## src/rtl/modular_remainder_unit_if.sv

```systemverilog
// Handshake bundle between a product source and the modular remainder unit.
// The slave modport is the reducer; the master modport is its upstream/downstream partner.
interface modular_remainder_unit_if #(
   parameter int PROD_WIDTH = 96,
   parameter int MOD_WIDTH  = 64
);
   logic                  in_valid;
   logic                  in_ready;
   logic [PROD_WIDTH-1:0] product;
   logic [MOD_WIDTH-1:0]  modulus;
   logic                  out_valid;
   logic                  out_ready;
   logic [MOD_WIDTH-1:0]  remainder;
   logic                  err_mod0;

   modport master (
      output in_valid, product, modulus, out_ready,
      input  in_ready, out_valid, remainder, err_mod0
   );

   modport slave (
      input  in_valid, product, modulus, out_ready,
      output in_ready, out_valid, remainder, err_mod0
   );
endinterface

```

## src/rtl/modular_remainder_unit.sv

```systemverilog
// Restoring shift-subtract reduction of a product modulo a modulus, one product bit per cycle.
//
//   state | meaning
//   IDLE  | ready for an operation; accept latches product and modulus
//   RUN   | one dividend bit shifted into the partial remainder per cycle
//   DONE  | result held on remainder/err_mod0 until out_ready
module modular_remainder_unit #(
   parameter int PROD_WIDTH = 96,
   parameter int MOD_WIDTH  = 64
) (
   input logic                    clk,
   input logic                    rst_n,
   modular_remainder_unit_if.slave bus
);
   localparam int CW = $clog2(PROD_WIDTH);

   typedef enum logic [1:0] {IDLE = 2'd0, RUN = 2'd1, DONE = 2'd2} state_t;

   state_t                state_q, state_d;
   logic [PROD_WIDTH-1:0] shift_q;
   logic [MOD_WIDTH-1:0]  mod_q;
   logic [MOD_WIDTH-1:0]  r_q;
   logic [CW-1:0]         cnt_q;
   logic [MOD_WIDTH-1:0]  rem_q;
   logic                  err_q;

   logic                  accept;
   logic [MOD_WIDTH:0]    t;
   logic [MOD_WIDTH:0]    m_ext;
   logic [MOD_WIDTH-1:0]  r_nxt;

   assign accept = (state_q == IDLE) && bus.in_valid;

   always_ff @(posedge clk or negedge rst_n) begin
      if (!rst_n) state_q <= IDLE;
      else        state_q <= state_d;
   end

   always_comb begin
      state_d = state_q;
      unique case (state_q)
         IDLE: if (bus.in_valid) state_d = (bus.modulus == '0) ? DONE : RUN;
         RUN:  if (cnt_q == '0)  state_d = DONE;
         DONE: if (bus.out_ready) state_d = IDLE;
         default: state_d = IDLE;
      endcase
   end

   always_comb begin
      bus.in_ready  = (state_q == IDLE);
      bus.out_valid = (state_q == DONE);
   end

   // The partial remainder stays below the modulus, so it fits MOD_WIDTH bits;
   // only the shifted trial value needs the extra bit for the compare.
   always_comb begin
      t     = {r_q, shift_q[PROD_WIDTH-1]};
      m_ext = {1'b0, mod_q};
      r_nxt = (t >= m_ext) ? MOD_WIDTH'(t - m_ext) : t[MOD_WIDTH-1:0];
   end

   always_ff @(posedge clk or negedge rst_n) begin
      if (!rst_n) begin
         shift_q <= '0;
         mod_q   <= '0;
         r_q     <= '0;
         cnt_q   <= '0;
         rem_q   <= '0;
         err_q   <= 1'b0;
      end else if (accept) begin
         shift_q <= bus.product;
         mod_q   <= bus.modulus;
         r_q     <= '0;
         cnt_q   <= CW'(PROD_WIDTH - 1);
         if (bus.modulus == '0) begin
            rem_q <= '0;
            err_q <= 1'b1;
         end
      end else if (state_q == RUN) begin
         r_q     <= r_nxt;
         shift_q <= shift_q << 1;
         cnt_q   <= cnt_q - 1'b1;
         if (cnt_q == '0) begin
            rem_q <= r_nxt;
            err_q <= 1'b0;
         end
      end
   end

   assign bus.remainder = rem_q;
   assign bus.err_mod0  = err_q;
endmodule

```

## src/flat_wrapper.sv

```systemverilog
// flat-port wrapper written by rule: the top's interface ports become plain ports
module modular_remainder_unit_flat 
#(
   parameter int PROD_WIDTH = 96,
   parameter int MOD_WIDTH  = 64
)
  (clk, rst_n, bus_in_valid, bus_product, bus_modulus, bus_out_ready, bus_in_ready, bus_out_valid, bus_remainder, bus_err_mod0);
  modular_remainder_unit_if #(.PROD_WIDTH(PROD_WIDTH), .MOD_WIDTH(MOD_WIDTH)) bus_i ();
  input logic clk;
  input logic rst_n;
  input wire logic [$bits(bus_i.in_valid)-1:0] bus_in_valid;
  input wire logic [$bits(bus_i.product)-1:0] bus_product;
  input wire logic [$bits(bus_i.modulus)-1:0] bus_modulus;
  input wire logic [$bits(bus_i.out_ready)-1:0] bus_out_ready;
  output wire logic [$bits(bus_i.in_ready)-1:0] bus_in_ready;
  output wire logic [$bits(bus_i.out_valid)-1:0] bus_out_valid;
  output wire logic [$bits(bus_i.remainder)-1:0] bus_remainder;
  output wire logic [$bits(bus_i.err_mod0)-1:0] bus_err_mod0;
  assign bus_i.in_valid = bus_in_valid;
  assign bus_i.product = bus_product;
  assign bus_i.modulus = bus_modulus;
  assign bus_i.out_ready = bus_out_ready;
  assign bus_in_ready = bus_i.in_ready;
  assign bus_out_valid = bus_i.out_valid;
  assign bus_remainder = bus_i.remainder;
  assign bus_err_mod0 = bus_i.err_mod0;
  modular_remainder_unit #(.PROD_WIDTH(PROD_WIDTH), .MOD_WIDTH(MOD_WIDTH)) u_core (.clk(clk), .rst_n(rst_n), .bus(bus_i));
endmodule
```

## config.mk

```make
export PLATFORM = ihp-sg13g2
export DESIGN_NAME = modular_remainder_unit_flat
export DESIGN_NICKNAME = d
export VERILOG_FILES = /design/src/rtl/modular_remainder_unit_if.sv /design/src/rtl/modular_remainder_unit.sv /design/src/flat_wrapper.sv
export SDC_FILE = /design/constraint.sdc
export NUM_CORES = 1
export LEC_CHECK = 0
export BUFFER_PORTS_ARGS = -buffer_cell sg13g2_buf_2
export CAP_MARGIN = 10
export CORE_ASPECT_RATIO = 2
export CORE_UTILIZATION = 64
export DETAILED_ROUTE_END_ITERATION = 6
export PLACE_DENSITY = 0.88
export SLEW_MARGIN = 10
export SYNTH_ARGS = -nofsm -noshare
export SYNTH_HDL_FRONTEND = slang
export SYNTH_SLANG_ARGS = --single-unit
```

## constraint.sdc

```tcl
create_clock -name clk -period 4.6 [get_ports clk]
set_input_delay 0.69 -clock clk [delete_from_list [all_inputs] [get_ports clk]]
set_output_delay 0.69 -clock clk [all_outputs]
set_load 0.05 [all_outputs]
```

==> flow_summary.ini, run 1 <==
[placed_design]
gp_congestion = 0.574
post-dp-hpwl_um = 60300
post-place-ws_ns = 1.19
portBuffers = 230

[floorplanning]
die_w_um = 196
dieArea_mm2 = 0.0696
ios = 231
die_h_um = 356
n_tap_cell = 0
std_cell_rows = 84
core_area_mm2 = 0.0508
initial_utilization = 0.650

[sta]
worst_pin_slew_ns = 0.492
slew_headroom = 0.804
worst_slack_ns = 1.60
final-setup-viol-count = 0
finalHoldViolations = 0
fin_tns_setup_ns = 0
fin_skew_ns = 0.00848
timing.final.crit_share = 0.652
finalMaxSlewViolations = 0
rsz0062_at_grt = no
drv_fanout = 0
max_freq_ghz = 0.334
fin_crit_ns = 3.00

[pwr]
ir_drop_mv = 9.17
p_leak_nw = 1160
cellPowerDensity_mw_per_mm2 = 407

[cts]
cts_sinks = 298
cts_hold_buffers = 0
clock-root-buffer = buf_16
numCtsBuffers = 47
cts.repair_timing.setup_buffer_count = 0
cts_htree_levels = 3
cts_buffer_depth = 3
cts_tree = done
insertion_delay_ns = 0.27
ctsResizeCount = 0
path_clk_slew_ns = 0.02

[global_route]
gr-usage-all-layers = 0.141
grt_first_pass_wirelength_um = 115000
gr-total-overflow = 0
antenna_found_initial = 0
grt_max_degree = 9
grt_pass1_vias = 16500

[critical_path]
path_class = input port to register
ff2ff_path_depth = 16
worst_path_max_delay_cell = nor4_1
start_kind = input port
rrSetupSlack_ns = 1.62
worstPathArrival_ns = 3.13
path_common_cell = buf_1
slowest_delay_ns = 0.43
path_cells = buf_2 > nor4_1 > nand4_1 > nor4_1 > nand2_1 > buf_1 > buf_1 > buf_1 > buf_1 > nand3_1 > o21ai_1
worstPathMaxFanout = 8
crit_start = bus_modulus[40]
cp.required_ns = 4.74
r2r-start = u_core.r_q[36]
reg2reg_to = u_core.r_q[37]
endpoint_kind = register

[logic_synthesis]
synthesis.nets = 2355
synth_ff_type = dfrbpq_1
ys_seq_elements = 298
avgSynthCellArea_um2 = 15.1
ys_warn_count = 1
ys_seq_area_frac = 0.443
syn-instance-count = 2191
ys_types = 37
netlist_area_mm2 = 0.0330

[worst_hold_path]
hold_depth = 2
worstHoldStart = u_core.shift_q[85]
hp-class = register to register
holdPathEnd = u_core.shift_q[85]

[route]
drc = 0
totalWireLength_um = 74900
num_vias = 17300
wl_per_cell_um = 31.0
dr.pass1.iters = 5
drtIter0Drc = 1539
viasPerCell = 7.18
final_antenna_net_count = 0

[cells_and_area]
fin_util = 0.717
final_cell_mix = nand2_1 (300), dfrbpq_1 (298), buf_2 (230), o21ai_1 (228), buf_1 (201)
area_growth_pct = 10.3
nets = 2579
diodes = 0
layout-drive-gt1-share = 0.126
final_common_cell = nand2_1

[outcome]
outcome = completed

[run]
cap_violations = 0
[stage by stage]
step | total power [mW] | cells | cell area (um2) | hold slack, ns
global placement | 12.0 | 2366 | 34100 | 0.275
CTS | 14.7 | 2416 | 36400 | 0.286
detailed placement | 12.3 | 2366 | 34100 | 0.279
global route | 15.6 | 2416 | 36400 | 0.300
floorplan | 11.1 | 2191 | 33000 | 0.266
finish | 14.8 | 2416 | 36400 | 0.284
[metal layers]
metal / wire length [um] / GRT usage / vias to the layer above / share of wire
Metal3: 28500 / 0.183 / 1063 / 0.38
Metal2: 38000 / 0.383 / 8072 / 0.51
Metal4: 8310 / 0.0248 / 14 / 0.11
Metal1: - / - / 8188 / -
Metal5: 23 / 0 / - / 0.00031
[final cells by class]
class	instances	area, um2
Multi-Input combinational cell	1566	15600
Sequential cell	298	14600
Fill cell	2307	14400
Timing Repair Buffer	431	3550
Clock buffer	50	2270
Inverter	71	390
[worst max-delay path, delay by kind of cell]
family	cells	cell delay (ns)
AND/OR/NAND/NOR	5	1.57
buffers and inverters	5	0.79
AO/OA/AOI/OAI	1	0.07
[report_power, final]
part           internal (mW)  switching (mW)  total, mW
logic                   2.53            3.90       6.42
clock network           1.58           0.778       2.36
registers               5.22           0.797       6.02
[synthesized netlist by cell type (28+ instances only)]
library cell | number | area, um2
nand2_1 | 300 | 2180
dfrbpq_1 | 298 | 14600
o21ai_1 | 228 | 2070
nand3_1 | 166 | 1510
buf_1 | 152 | 1100
xnor2_1 | 109 | 1580
nor2_1 | 108 | 784
a22oi_1 | 106 | 1150
nand2b_1 | 77 | 699
a21oi_1 | 74 | 671
inv_1 | 69 | 376
nor2b_1 | 62 | 562
buf_2 | 60 | 544
mux2_1 | 39 | 708
a221oi_1 | 38 | 552
nor4_1 | 31 | 337
buf_4 | 29 | 421
nand4_1 | 29 | 316
a21o_1 | 28 | 356
[sequential cells by signal, indices dropped and copies added, names as in the netlist]
| name | flops |
|---|---|
| u_core.bus.err_mod0 | 1 |
| u_core.bus.remainder | 64 |
| u_core.cnt_q | 7 |
| u_core.mod_q | 64 |
| u_core.r_q | 64 |
| u_core.shift_q | 96 |
| u_core.state_q | 2 |
[how the worst max path moves through the flow]
| stage | end | slack (ns) | depth (start not counted) |
|---|---|---|---|
| final | u_core.bus.remainder[13] | 1.60 | 11 |
| after global placement | u_core.bus.remainder[51] | 1.32 | 11 |
| after detailed placement | u_core.bus.remainder[13] | 1.19 | 11 |
| after floorplan | u_core.bus.remainder[57] | 2.43 | 17 |
| after global routing | u_core.bus.remainder[50] | 1.34 | 11 |
| after CTS | u_core.bus.remainder[13] | 1.49 | 11 |
[cell families (layout without fill, tap and decap cells)]
| family | Yosys count | after routing | share of synthesized area |
|---|---|---|---|
| mux | 39 | 39 | 0.0215 |
| xor+xnor | 136 | 136 | 0.0599 |
| compound gates | 477 | 477 | 0.147 |
| simple gates | 914 | 914 | 0.244 |
| flops | 298 | 298 | 0.443 |
| buf+inv | 327 | 552 | 0.0853 |
Note: power is estimated with default switching activity, not from simulation.
==> inputs of run 2 (changes only) <==
Settings changed: CORE_UTILIZATION 64 to 59, PLACE_DENSITY 0.88 to 0.82.
Clock period 4.6 ns to 3 ns, I/O delays scaled along.
==> flow_summary.ini, run 2 (synthesized netlist as in run 1, its figures left out) <==
[outcome]
outcome = completed

[route]
num_vias = 17000
viasPerCell = 6.97
drtIter0Drc = 1340
wl_per_cell_um = 31.0
final_antenna_net_count = 0
dr.pass1.iters = 5
totalWireLength_um = 75900
drc = 0

[placed_design]
post-dp-hpwl_um = 61200
gp_congestion = 0.597
portBuffers = 230

[floorplanning]
dieArea_mm2 = 0.0747
die_h_um = 369
std_cell_rows = 88
n_tap_cell = 0
die_w_um = 202
initial_utilization = 0.595
ios = 231
core_area_mm2 = 0.0554

[cells_and_area]
fin_util = 0.662
final_common_cell = nand2_1
final_cell_mix = nand2_1 (300), dfrbpq_1 (298), buf_2 (242), o21ai_1 (228), buf_1 (212)
seq_area_mm2 = 0.0146
regMostFlops = u_core.shift_q
n_fill_cell = 2715
largest_register_ffs = 96
nets = 2608
multi_input_area_mm2 = 0.0156
diodes = 0
area_growth_pct = 11.1
layout-drive-gt1-share = 0.133

[sta]
timing.final.crit_share = 0.939
finalMaxSlewViolations = 0
worst_pin_slew_ns = 0.761
final-setup-viol-count = 0
max_freq_ghz = 0.355
slew_headroom = 0.696
fin_skew_ns = 0.0132
finalHoldViolations = 0
drv_fanout = 0
fin_tns_setup_ns = 0
fin_crit_ns = 2.82
hold-worst-slack_ns = 0.285

[cts]
cts_hold_buffers = 0
path_clk_slew_ns = 0.03
cts_sinks = 298
clock-root-buffer = buf_16
cts_tree = done
cts_buffer_depth = 3
cts_htree_levels = 3
numCtsBuffers = 47
insertion_delay_ns = 0.28

[critical_path]
cp.depth = 15
path_class = register to register
crit_start = u_core.r_q[36]
worstPathArrival_ns = 2.94
worst_path_max_delay_cell = a221oi_1
rrSetupSlack_ns = 0.18
ff2ff_path_depth = 15
path_cells = nand2b_1 > o21ai_1 > nand2b_1 > a21oi_1 > a221oi_1 > a21oi_1 > nor4_1 > nor4_2 > a21oi_2 > or2_2 > buf_4 > buf_1 > nor2_1 > xnor2_1 > a221oi_1
reg2reg_to = u_core.r_q[16]
cp.buffers_inverters = 2
endpoint = u_core.r_q[16]
cp.required_ns = 3.12
r2r-start = u_core.r_q[36]
worstPathMaxFanout = 8
slowest_delay_ns = 0.27
endpoint_kind = register
start_kind = register
critPathTopFamily = compound AO/OA/AOI/OAI gates

[global_route]
gr-total-overflow = 0
antenna_found_initial = 0
grt_max_degree = 9
grtUsagemetal2 = 0.353
use_metal4 = 0.0274
grt_pass1_vias = 16000
gr-usage-all-layers = 0.133
grtUsagemetal3 = 0.174
grt_most_used_layer = Metal2
grt_first_pass_wirelength_um = 114000

[pwr]
cellPowerDensity_mw_per_mm2 = 622
p_leak_nw = 1410
ir_drop_mv = 16.0

[run]
cap_violations = 0

[worst_hold_path]
hp-class = register to register
## run 2: where the power goes
| part | total, mW | switching [mW] | internal [mW] |
|---|---|---|---|
| combinational | 9.94 | 5.94 | 4.00 |
| clock | 3.65 | 1.22 | 2.42 |
| sequential | 9.21 | 1.20 | 8.01 |
| total | 22.8 | 8.37 | 14.4 |
## run 2: layout make-up
type                       count  area share
sequential                   298       0.398
multi-input combinational   1566       0.425
clock buffer                  50      0.0619
timing repair buffer         460       0.104
inverter                      71      0.0106
## run 2: per-stage QoR
step | worst slack, ns | power [mW] | std cells | cell area [um2]
2_1_floorplan | 0.828 | 17.0 | 2191 | 33000
3_3_place_gp | 0.103 | 18.6 | 2392 | 34400
3_5_place_dp | 0.0775 | 18.9 | 2392 | 34400
4_1_cts | 0.0693 | 22.7 | 2442 | 36600
5_1_grt | -0.00321 | 24.0 | 2445 | 36700
6_report | 0.184 | 22.8 | 2445 | 36700
## run 2: worst min path at each step
stage | from | to | slack (ns) | cells past startpoint
final | u_core.bus.remainder[39] | u_core.bus.remainder[39] | 0.29 | 2
after global routing | u_core.shift_q[83] | u_core.shift_q[83] | 0.30 | 2
after CTS | u_core.shift_q[81] | u_core.shift_q[81] | 0.29 | 2
after detailed placement | u_core.shift_q[81] | u_core.shift_q[81] | 0.28 | 2
after global placement | u_core.bus.remainder[26] | u_core.bus.remainder[26] | 0.27 | 2
after floorplan | u_core.shift_q[10] | u_core.shift_q[10] | 0.27 | 2
## run 2: tightest hold or removal path, cell delays in order, from the launching register on
cell	delay, ns
dfrbpq_1	0.17
nand3_1	0.04
o21ai_1	0.04
## run 2: metal layers
metal   share of wire  wire length (um)  vias up
Metal5        0.00038                29        -
Metal4           0.10              7720       10
Metal3           0.39             29200      898
Metal2           0.51             38900     7900
Metal1              -                 -     8241
## run 2: what timing repair did
item | CTS | global route
resized for setup | 0 | 3
endpoints found under the setup margin | 0 | 17
setup buffers | 0 | 3
